$ cat src/rtl/irq_pkg.sv
// irq_pkg: shared constants and FSM state type for the interrupt front-end
package irq_pkg;
    localparam int N   = 8;
    localparam int IDW = 3;
    typedef enum logic [1:0] {
        IDLE    = 2'd0,
        PRESENT = 2'd1,
        SERVICE = 2'd2
    } state_t;
endpackage

$ cat src/rtl/prio_enc8.sv
// prio_enc8: combinational 8:3 priority encoder, bit 7 highest
module prio_enc8
    import irq_pkg::*;
(
    input  logic [N-1:0]   v,
    output logic [IDW-1:0] id,
    output logic           any
);
    // ascending scan so the highest set bit is the last one written
    always_comb begin
        id  = '0;
        any = |v;
        for (int i = 0; i < N; i++)
            if (v[i]) id = i[IDW-1:0];
    end
endmodule

$ cat src/rtl/irq_latch_enc.sv
// irq_latch_enc: latches masked interrupt requests and hands out prioritised vectors over valid/ack/eoi
module irq_latch_enc
    import irq_pkg::*;
#(
    parameter bit EDGE = 1'b1
) (
    input  logic           clk,
    input  logic           rst,
    input  logic [N-1:0]   req,
    input  logic           mask_wr,
    input  logic [N-1:0]   mask_in,
    input  logic           irq_ack,
    input  logic           eoi,
    output logic           irq_valid,
    output logic [IDW-1:0] irq_id,
    output logic           busy,
    output logic [N-1:0]   pend_q,
    output logic [N-1:0]   mask_q
);
    state_t         state;
    logic [N-1:0]   req_d;
    logic [N-1:0]   set;
    logic [N-1:0]   clr;
    logic [IDW-1:0] enc_id;
    logic           enc_any;

    prio_enc8 u_enc (
        .v   (pend_q & ~mask_q),
        .id  (enc_id),
        .any (enc_any)
    );

    // new requests to latch, and the bit retired by an accepted vector
    always_comb begin
        set = EDGE ? (req & ~req_d) : req;
        clr = (state == PRESENT && irq_ack) ? ({{(N-1){1'b0}}, 1'b1} << irq_id) : '0;
    end

    // capture, mask and handshake state; set beats clear on the same bit
    always_ff @(posedge clk) begin
        if (rst) begin
            state     <= IDLE;
            req_d     <= '0;
            pend_q    <= '0;
            mask_q    <= '1;
            irq_valid <= 1'b0;
            irq_id    <= '0;
            busy      <= 1'b0;
        end else begin
            req_d  <= req;
            pend_q <= (pend_q & ~clr) | set;
            if (mask_wr) mask_q <= mask_in;
            case (state)
                IDLE: if (enc_any) begin
                    state     <= PRESENT;
                    irq_id    <= enc_id;
                    irq_valid <= 1'b1;
                end
                PRESENT: if (irq_ack) begin
                    state     <= SERVICE;
                    irq_valid <= 1'b0;
                    busy      <= 1'b1;
                end
                SERVICE: if (eoi) begin
                    state <= IDLE;
                    busy  <= 1'b0;
                end
                default: begin
                    state     <= IDLE;
                    irq_valid <= 1'b0;
                    busy      <= 1'b0;
                end
            endcase
        end
    end
endmodule

$ cat config.mk
export PLATFORM = ihp-sg13g2
export DESIGN_NAME = irq_latch_enc
export DESIGN_NICKNAME = d
export VERILOG_FILES = /design/src/rtl/irq_pkg.sv /design/src/rtl/prio_enc8.sv /design/src/rtl/irq_latch_enc.sv
export SDC_FILE = /design/constraint.sdc
export NUM_CORES = 1
export LEC_CHECK = 0
export BUFFER_PORTS_ARGS = -buffer_cell sg13g2_buf_4
export CORE_UTILIZATION = 56
export DETAILED_ROUTE_END_ITERATION = 8
export HOLD_SLACK_MARGIN = 0.08
export PLACE_DENSITY = 0.88
export SLEW_MARGIN = 20
export SYNTH_ARGS = -nofsm -noshare
export SYNTH_HDL_FRONTEND = slang
export SYNTH_SLANG_ARGS = --single-unit
$ cat constraint.sdc
create_clock -name clk -period 1.9 [get_ports clk]
set_input_delay 0.095 -clock clk [delete_from_list [all_inputs] [get_ports clk]]
set_output_delay 0.095 -clock clk [all_outputs]
set_load 0.01 [all_outputs]
==> results.json, run 1 <==
{
  "outcome": "finished clean",
  "gr-usage-metal2_pct": 23.1,
  "final_max_slew_viol_count": 0,
  "grt_use_metal4_pct": 0.234,
  "cts.htree.levels": 3,
  "coreArea_um2": 4290,
  "post_dp_cell_area_um2": 3350,
  "grt_pass1_vias": 1273,
  "synth_area_per_cell_um2": 18.7,
  "fin_hold_ws_ns": 0.0908,
  "cts_buffers": 9,
  "startpoint_type": "flop",
  "netlist_instances": 135,
  "power_mw": 1.37,
  "busiest_layer": "Metal2",
  "wl_per_cell_um": 23.6,
  "worstMarginPinSlew_ns": 0.285,
  "die_h_um": 102,
  "synth_top_area_share_pct": 60.0,
  "drive_above_1_share_pct": 24.6,
  "worstPathRequired_ns": 2.00,
  "rr_worst_depth": 5,
  "end_kind": "flop",
  "synth_compound_area_share_pct": 10.1,
  "fin_area_um2": 3620,
  "insertedDiodeCount": 0,
  "hpwl_um": 3990,
  "slew_headroom_pct": 88.6,
  "crit_path_max_fanout": 6,
  "yosysSeqAreaShare_pct": 60.0,
  "cts_tree": "built",
  "arrival_ns": 1.19,
  "drv_fanout": 0,
  "port_buffers": 41,
  "critical_path_class": "reg2reg",
  "synth-seq-cells": 31,
  "clock-sinks": 31,
  "fin_crit_sh_pct": 57.5,
  "finalCriticalPeriod_ns": 1.09,
  "die_w_um": 102,
  "drt-initial-drc-count": 79,
  "synth_xor_area_share_pct": 0,
  "vias": 1195,
  "nNetsFinal": 250,
  "max-clock-path-buffers": 2,
  "p_per_area_nw_per_um2": 379,
  "r2r_start": "mask_q[4]$_SDFFE_PP1P_",
  "grtUsagemetal3_pct": 9.28,
  "ys_types": 23,
  "utilization_pct": 84.3,
  "grt_usage_pct": 7.64,
  "insertion_delay_ns": 0.22,
  "leakagePower_nw": 75.3,
  "fin_worst_skew_ns": 0.00917,
  "ir_drop_mv": 3.12,
  "hold_viol": 0,
  "hp-class": "in2reg",
  "synth.largest_area_cell": "dfrbpq_1",
  "synthSimpleGateAreaFrac_pct": 23.6,
  "rsz0062_at_grt": "false",
  "worstReg2RegEnd": "irq_id[0]$_SDFFE_PP0P_",
  "gp_congestion": 0.475,
  "maxCapViolations": 0,
  "nWellTaps": 0,
  "yosys_warnings": 1,
  "r2r_slack_ns": 0.81,
  "syn2layout_area_growth_pct": 43.0,
  "hold_depth": 3,
  "grt_pass1_wl_um": 8530,
  "drt_pre_antenna_iters": 4,
  "rows": 17,
  "min-delay-start": "irq_ack",
  "dieArea_um2": 10400,
  "cts_resized": 0,
  "post-cts-setup-buffers": 0,
  "cts-root-buf": "buf_2",
  "synth_area_leaders": "dfrbpq_1, nand2b_1, a21oi_1",
  "via_per_inst": 5.24,
  "worstHoldEndpoint": "state[1]$_SDFFE_PP0P_",
  "grt_max_degree": 9,
  "synth_mux_area_share_pct": 4.38,
  "initial_core_util_pct": 59.0,
  "tns_ns": 0,
  "fmax_mhz": 915,
  "synth_comb_area_leader": "simple AND/OR/NAND/NOR gates",
  "syn_area_um2": 2530,
  "clkTransAtPathRegs_ns": 0.05,
  "drc_errors": 0,
  "ant_nets": 0,
  "num-fill-cells": 147,
  "drt_wl_total_um": 5380,
  "grt_antenna_before_repair": 0,
  "grt_overflow": 0,
  "finalSetupViolCount": 0,
  "ioPinCount": 42
}
## synthesized netlist by cell type (all sizes together)
cell type	n
a21o	2
a21oi	13
a22oi	2
and2	1
buf	4
dfrbpq	31
inv	2
mux2	6
nand2	9
nand2b	21
nand3	2
nand3b	2
nand4	3
nor2	5
nor2b	11
nor3	1
nor4	1
o21ai	10
or2	8
tiehi	1
## worst max path at each step
stage | start | to | slack (ns) | cells past startpoint
3_3_place_gp | mask_q[7]$_SDFFE_PP1P_ | irq_id[0]$_SDFFE_PP0P_ | 0.90 | 5
3_5_place_dp | mask_q[7]$_SDFFE_PP1P_ | irq_id[0]$_SDFFE_PP0P_ | 0.82 | 5
2_1_floorplan | mask_q[5]$_SDFFE_PP1P_ | irq_id[0]$_SDFFE_PP0P_ | 0.93 | 5
4_1_cts | mask_q[7]$_SDFFE_PP1P_ | irq_id[0]$_SDFFE_PP0P_ | 0.81 | 5
5_1_grt | mask_q[4]$_SDFFE_PP1P_ | irq_id[0]$_SDFFE_PP0P_ | 0.66 | 5
6_report | mask_q[4]$_SDFFE_PP1P_ | irq_id[0]$_SDFFE_PP0P_ | 0.81 | 5
## worst max-delay path, cell delays in order, from the launching register on
cell,delay [ns]
dfrbpq_1,0.21
nand2b_2,0.11
nand4_1,0.15
o21ai_1,0.28
nor4_1,0.14
nor3_2,0.08
## metrics by stage
stage / instances / setup WS [ns]
floorplan: 165 / 0.933
global placement: 207 / 0.901
detailed placement: 207 / 0.817
CTS: 228 / 0.808
global route: 228 / 0.657
finish: 228 / 0.807
## metal layers
layer	share of wire, %	wire [um]
Metal5	0	0
Metal4	3.7	197
Metal3	34	1850
Metal2	62	3330
## layout by cell type (no fill, tap or decap), drive strengths merged
cell type / Yosys / layout
buf: 4 / 55
dfrbpq: 31 / 31
tiehi: 1 / 31
nand2b: 21 / 21
a21oi: 13 / 13
dlygate4sd3: 0 / 11
nor2b: 11 / 11
o21ai: 10 / 10
nand2: 9 / 9
or2: 8 / 8
mux2: 6 / 6
nor2: 5 / 5
nand4: 3 / 3
inv: 2 / 3
nand3: 2 / 2
a21o: 2 / 2
nand3b: 2 / 2
a22oi: 2 / 2
and2: 1 / 1
nor4: 1 / 1
nor3: 1 / 1
## sequential cells by signal (all words and copies together) (netlist names)
name / count
busy: 1
irq_id: 3
irq_valid: 1
mask_q: 8
pend_q: 8
req_d: 8
state: 2
## final cells by class
type,instances,area (um^2),area share (%)
Multi-Input combinational cell,97,963,26.6
Clock inverter,1,5.44,0.151
Sequential cell,31,1520,42.0
Timing Repair Buffer,57,811,22.4
Inverter,2,10.9,0.301
Clock buffer,9,81.6,2.26
Tie cell,31,225,6.22
## report_power, final
part | total (mW) | internal (mW) | switching, mW
logic | 0.188 | 0.111 | 0.0775
clock network | 0.236 | 0.0944 | 0.142
registers | 0.947 | 0.919 | 0.0281
## cells by family after synthesis
family,after synthesis
and+or+nand+nor,64
DFF,31
AOI/OAI and AO/OA,27
muxes,6
buffers and inverters,6
other,1
## repair_timing
item	in CTS	in global routing
hold buffers	11	0
hold endpoints to repair	22	0
endpoints found under the setup margin	0	0
No activity file was read; power rests on OpenSTA's default activity.
==> run 2, diff against run 1 <==
--- a/config.mk
+++ b/config.mk
@@ -6,10 +6,10 @@
 export NUM_CORES = 1
 export LEC_CHECK = 0
 export BUFFER_PORTS_ARGS = -buffer_cell sg13g2_buf_4
-export CORE_UTILIZATION = 56
+export CORE_UTILIZATION = 47
 export DETAILED_ROUTE_END_ITERATION = 8
 export HOLD_SLACK_MARGIN = 0.08
-export PLACE_DENSITY = 0.88
+export PLACE_DENSITY = 0.79
 export SLEW_MARGIN = 20
 export SYNTH_ARGS = -nofsm -noshare
 export SYNTH_HDL_FRONTEND = slang
==> constraint.sdc (replaced) <==
create_clock -name clk -period 0.9 [get_ports clk]
set_input_delay 0.045 -clock clk [delete_from_list [all_inputs] [get_ports clk]]
set_output_delay 0.045 -clock clk [all_outputs]
set_load 0.01 [all_outputs]
==> run 2 against run 1 <==
Effect of this change:
- the run now ends with setup timing unresolved
- routed wire length grew 16%
- cell area grew 13%
- setup slack lost 0.87 ns
- clock skew shrank 0.0020 ns
- utilization shrank 6.1 points
- first-iteration DRC count grew 13%
- combinational power grew to 2.6 times the previous value
- global-route usage is essentially flat
- clock power grew to 3.4 times the previous value
- largest cell class unchanged
- highest routed layer is now Metal5
==> results.json, run 2 (synthesized netlist as in run 1, its figures left out) <==
{
  "outcome": "finished with violations",
  "violations": "setup timing",
  "die_w_um": 108,
  "cts_tree": "built",
  "final_cell_mix": "buf_1, buf_4, tiehi, dfrbpq_1, nand2b_1",
  "max-clock-path-buffers": 2,
  "drv_fanout": 0,
  "seq_power_share_pct": 60.9,
  "clkTransAtPathRegs_ns": 0.04,
  "r2r_start": "mask_q[7]$_SDFFE_PP1P_",
  "drt_wl_total_um": 6220,
  "finalSetupViolCount": 4,
  "worstMarginPinSlew_ns": 0.186,
  "drt_pre_antenna_iters": 4,
  "p_per_area_nw_per_um2": 799,
  "post-place-cells": 236,
  "die_h_um": 108,
  "top_regs": "mask_q x8, pend_q x8, req_d x8",
  "utilization_pct": 78.3,
  "grt_usage_pct": 7.65,
  "dieArea_um2": 11700,
  "fin_worst_skew_ns": 0.00718,
  "hold_viol": 0,
  "switchingPower_mw": 0.604,
  "coreArea_um2": 5240,
  "intPower_mw": 2.67,
  "power_mw": 3.28,
  "rsz0062_at_grt": "true",
  "end_kind": "flop",
  "insertion_delay_ns": 0.22,
  "worstReg2RegEnd": "irq_id[1]$_SDFFE_PP0P_",
  "metal4_length_um": 306,
  "post-place-ws_ns": -0.120,
  "ir_drop_mv": 17.9,
  "tns_ns": -0.193,
  "num-fill-cells": 203,
  "final_max_slew_viol_count": 0,
  "grt_pass1_vias": 1418,
  "grt_pass1_wl_um": 9670,
  "arrival_ns": 1.05,
  "fin_crit_sh_pct": 107,
  "hp-class": "in2reg",
  "cts_buffers": 9,
  "finalCriticalPeriod_ns": 0.965,
  "fin_area_um2": 4100,
  "wl_metal3_um": 2170,
  "leakagePower_nw": 108,
  "cts.htree.levels": 3,
  "worstPathRequired_ns": 0.99,
  "fin_hold_ws_ns": 0.0880,
  "syn2layout_area_growth_pct": 62.1,
  "slew_headroom_pct": 92.6,
  "drt-initial-drc-count": 89,
  "rows": 19,
  "wl_per_cell_um": 22.2,
  "initial_core_util_pct": 48.3,
  "vias": 1391,
  "instances_no_fill": 280,
  "fin_ws_ns": -0.0646,
  "swShare_pct": 18.4,
  "p_clk_share_pct": 24.3,
  "grt_antenna_before_repair": 0,
  "nNetsFinal": 296,
  "startpoint_type": "flop",
  "cts-root-buf": "buf_4",
  "maxCapViolations": 0,
  "nWellTaps": 0,
  "crit_path_max_fanout": 2,
  "final_common_cell": "buf_1",
  "clock-sinks": 31,
  "fmax_mhz": 1040,
  "ioPinCount": 42,
  "metal2_length_um": 3720,
  "hpwl_um": 4600,
  "via_per_inst": 4.97,
  "drive_above_1_share_pct": 23.2,
  "gp_congestion": 0.507,
  "critical_path_class": "reg2reg",
  "drc_errors": 0,
  "rr_worst_depth": 8,
  "timing.critical_path.from": "mask_q[7]$_SDFFE_PP1P_",
  "grt_overflow": 0,
  "port_buffers": 41,
  "endpoint": "irq_id[1]$_SDFFE_PP0P_",
  "insertedDiodeCount": 0,
  "comb_power_share_pct": 14.8,
  "ant_nets": 0,
  "post_dp_cell_area_um2": 3570,
  "r2r_slack_ns": -0.06,
  "grt_max_degree": 9
}
==> run 2: changes by cell type in the layout (fill, tap and decap cells not counted), sizes merged <==
| cell | previous run | this run |
|---|---|---|
| buf | 55 | 103 |
| dlygate4sd2 | 0 | 1 |
| dlygate4sd3 | 11 | 14 |
==> run 2: final cells by class <==
| cell class | count | area, um^2 | area share [%] |
|---|---|---|---|
| Multi-Input combinational cell | 97 | 974 | 23.8 |
| Timing Repair Buffer | 103 | 1180 | 28.7 |
| Clock inverter | 1 | 5.44 | 0.133 |
| Clock buffer | 15 | 174 | 4.25 |
| Tie cell | 31 | 225 | 5.49 |
| Sequential cell | 31 | 1530 | 37.3 |
| Inverter | 2 | 16.3 | 0.398 |
==> run 2: critical path, stage by stage (launching register included) <==
cell and delay, ns:
dfrbpq_2 0.19, nand2b_1 0.11, buf_1 0.09, buf_1 0.06, buf_1 0.06, buf_1 0.07
and2_1 0.08, a21o_1 0.12, a21oi_1 0.06
==> run 2: how the worst min path moves through the flow <==
stage,startpoint,endpoint,cells after the start,slack (ns)
floorplan,req[0],req_d[0]$_SDFF_PP0_,1,0.14
global placement,req[0],req_d[0]$_SDFF_PP0_,2,0.20
detailed placement,req[3],req_d[3]$_SDFF_PP0_,2,0.21
CTS,rst,mask_q[2]$_SDFFE_PP1P_,2,0.05
global route,mask_in[0],mask_q[0]$_SDFFE_PP1P_,3,0.09
finish,mask_wr,mask_q[3]$_SDFFE_PP1P_,3,0.09
==> run 2: timing repair <==
item                       CTS  global route
setup buffers                3            12
pin swaps                    4             9
hold buffers                15             2
hold endpoints to repair    21             4
setup endpoints to repair    4            15
gates cloned                 0             0
resized for setup            2             6
==> run 2: metal layers <==
layer / vias up / track usage, % / share of wire, %
Metal4: 5 / 0.528 / 4.9
Metal5: - / 0 / 0.47
Metal1: 739 / - / -
Metal3: 52 / 9.53 / 35
Metal2: 595 / 22.4 / 60
==> run 2: power by group through the flow <==
| stage | combinational (mW) | clock [mW] | sequential [mW] |
|---|---|---|---|
| after floorplan | 0.172 | 0 | 2.02 |
| after global placement | 0.398 | 0 | 2.01 |
| after detailed placement | 0.415 | 0 | 2.01 |
| after CTS | 0.472 | 0.817 | 1.99 |
| after global routing | 0.531 | 0.884 | 2.01 |
| final | 0.484 | 0.797 | 2.00 |
==> run 3, diff against run 2 <==
==> constraint.sdc (replaced) <==
create_clock -name clk -period 0.9 [get_ports clk]
set_input_delay 0.18 -clock clk [delete_from_list [all_inputs] [get_ports clk]]
set_output_delay 0.18 -clock clk [all_outputs]
set_load 0.01 [all_outputs]
==> run 3 against run 2 <==
Effect of this change:
- the run still ends with setup timing unresolved
- critical path type unchanged
- setup slack got worse by 0.019 ns
- highest routed layer is now Metal4
- count of clock-buffer cells in the layout decreased by 2
- routed wire length shrank 12%
- critical path depth fell by 2
- fmax fell by 1.9%
- clock skew shrank 0.0041 ns
- sequential cell count stayed put
==> results.json, run 3 (synthesized netlist as in run 1, its figures left out) <==
{
  "cp_cell_sequence": "nand2b_2 > nand4_1 > o21ai_1 > buf_2 > nor2b_2 > nor3_2",
  "die_h_um": 108,
  "wl_metal3_um": 2000,
  "cp.buffers_inverters": 1,
  "cts-root-buf": "buf_4",
  "final_common_cell": "buf_4",
  "final_cell_mix": "buf_4, buf_1, tiehi, dfrbpq_1, nand2b_1",
  "cp_slowest_cell": "dfrbpq_2",
  "die_w_um": 108,
  "insertedDiodeCount": 0,
  "drt-initial-drc-count": 90,
  "ioPinCount": 42,
  "grt_usage_pct": 6.87,
  "post_dp_cell_area_um2": 3560,
  "grt_pass1_wl_um": 8650,
  "swShare_pct": 17.8,
  "vias": 1249,
  "cts_hold_buf": 0,
  "grt_overflow": 0,
  "grt_antenna_before_repair": 0,
  "drc_errors": 0,
  "post-place-ws_ns": -0.101,
  "leakagePower_nw": 120,
  "r2r_start": "mask_q[6]$_SDFFE_PP1P_",
  "drive_above_1_share_pct": 25.5,
  "gp_congestion": 0.503,
  "slew_headroom_pct": 93.4,
  "hp-class": "in2reg",
  "coreArea_um2": 5240,
  "drv_fanout": 0,
  "switchingPower_mw": 0.565,
  "ant_nets": 0,
  "outcome": "finished with violations",
  "end_kind": "flop",
  "r2r_slack_ns": -0.08,
  "rr_worst_depth": 6,
  "hold_depth": 2,
  "dieArea_um2": 11700,
  "violations": "setup timing",
  "drt_wl_total_um": 5450,
  "drt_pre_antenna_iters": 4,
  "initial_core_util_pct": 48.3,
  "cts.htree.levels": 3,
  "intPower_mw": 2.61,
  "crit_path_max_fanout": 2,
  "via_per_inst": 4.98,
  "cts_buffers": 9,
  "cpPeakStageDelay_ns": 0.19,
  "fmax_mhz": 1020,
  "final_max_slew_viol_count": 0,
  "metal2_length_um": 3290,
  "fin_area_um2": 3760,
  "instances_no_fill": 251,
  "wl_per_cell_um": 21.7,
  "maxCapViolations": 0,
  "seq_power_share_pct": 62.9,
  "nWellTaps": 0,
  "metal4_length_um": 164,
  "p_per_area_nw_per_um2": 846,
  "top_regs": "mask_q x8, pend_q x8, req_d x8",
  "regArea_um2": 1530,
  "critical_path_class": "reg2reg",
  "fin_crit_sh_pct": 109,
  "num-fill-cells": 242,
  "grt_pass1_vias": 1310,
  "hold_viol": 0,
  "multi_input_area_um2": 974,
  "top_layer": "Metal4",
  "worstPathRequired_ns": 0.99,
  "max-clock-path-buffers": 2,
  "clock-sinks": 31,
  "fin_ws_ns": -0.0835,
  "worstMarginPinSlew_ns": 0.167,
  "p_clk_share_pct": 23.7,
  "finalCriticalPeriod_ns": 0.983,
  "worstHoldEndpoint": "req_d[7]$_SDFF_PP0_",
  "clkTransAtPathRegs_ns": 0.04,
  "cts_tree": "built",
  "crit_family": "simple AND/OR/NAND/NOR gates",
  "nNetsFinal": 269,
  "arrival_ns": 1.08,
  "rows": 19,
  "worstReg2RegEnd": "irq_id[0]$_SDFFE_PP0P_",
  "fin_worst_skew_ns": 0.00312,
  "hpwl_um": 4470,
  "min-delay-start": "req[7]",
  "finalSetupViolCount": 4,
  "syn2layout_area_growth_pct": 48.5,
  "insertion_delay_ns": 0.21,
  "grt_max_degree": 9,
  "post-place-cells": 235,
  "port_buffers": 41,
  "comb_power_share_pct": 13.4,
  "ir_drop_mv": 6.14,
  "startpoint_type": "flop",
  "power_mw": 3.18,
  "rsz0062_at_grt": "true"
}
run 3: how the worst max path moves through the flow:
| stage | cells past startpoint | start | endpoint |
|---|---|---|---|
| 2_1_floorplan | 5 | mask_q[6]$_SDFFE_PP1P_ | irq_id[0]$_SDFFE_PP0P_ |
| 3_3_place_gp | 5 | mask_q[6]$_SDFFE_PP1P_ | irq_id[0]$_SDFFE_PP0P_ |
| 3_5_place_dp | 5 | mask_q[6]$_SDFFE_PP1P_ | irq_id[0]$_SDFFE_PP0P_ |
| 4_1_cts | 6 | mask_q[6]$_SDFFE_PP1P_ | state[0]$_SDFFE_PP0P_ |
| 5_1_grt | 6 | mask_q[6]$_SDFFE_PP1P_ | irq_id[0]$_SDFFE_PP0P_ |
| 6_report | 6 | mask_q[6]$_SDFFE_PP1P_ | irq_id[0]$_SDFFE_PP0P_ |
run 3: area by class of cell:
type,count,area share (%)
clock buffer,13,4.25
tie,31,5.99
sequential,31,40.7
multi-input combinational,97,25.9
timing repair buffer,76,22.7
inverter,2,0.338
clock inverter,1,0.145
run 3: per-stage QoR:
stage	utilization, %	setup TNS (ns)	hold slack (ns)
after floorplan	-	-0.0723	0.270
after global placement	67.9	-0.0217	0.302
after detailed placement	67.9	-0.330	0.305
after CTS	71.3	-0.114	0.115
after global routing	71.7	-0.582	0.0986
final	71.7	-0.302	0.121
run 3: power groups by stage:
stage          sequential (mW)  clock, mW  combinational (mW)
2_1_floorplan             2.02          0               0.172
3_3_place_gp              2.01          0               0.397
3_5_place_dp              2.01          0               0.410
4_1_cts                   2.00      0.773               0.420
5_1_grt                   2.00      0.844               0.469
6_report                  2.00      0.752               0.427
run 3: per-layer routing:
layer   GRT usage (%)  vias up
Metal5              0        -
Metal4          0.244        0
Metal3           8.84       30
Metal2           20.0      539
Metal1              -      680
run 3: what timing repair did:
| action | in CTS | in global routing |
|---|---|---|
| pin swaps | 1 | 4 |
| endpoints found under the setup margin | 4 | 10 |
| setup buffers | 2 | 0 |
| resized for setup | 0 | 5 |
| cloned | 0 | 0 |
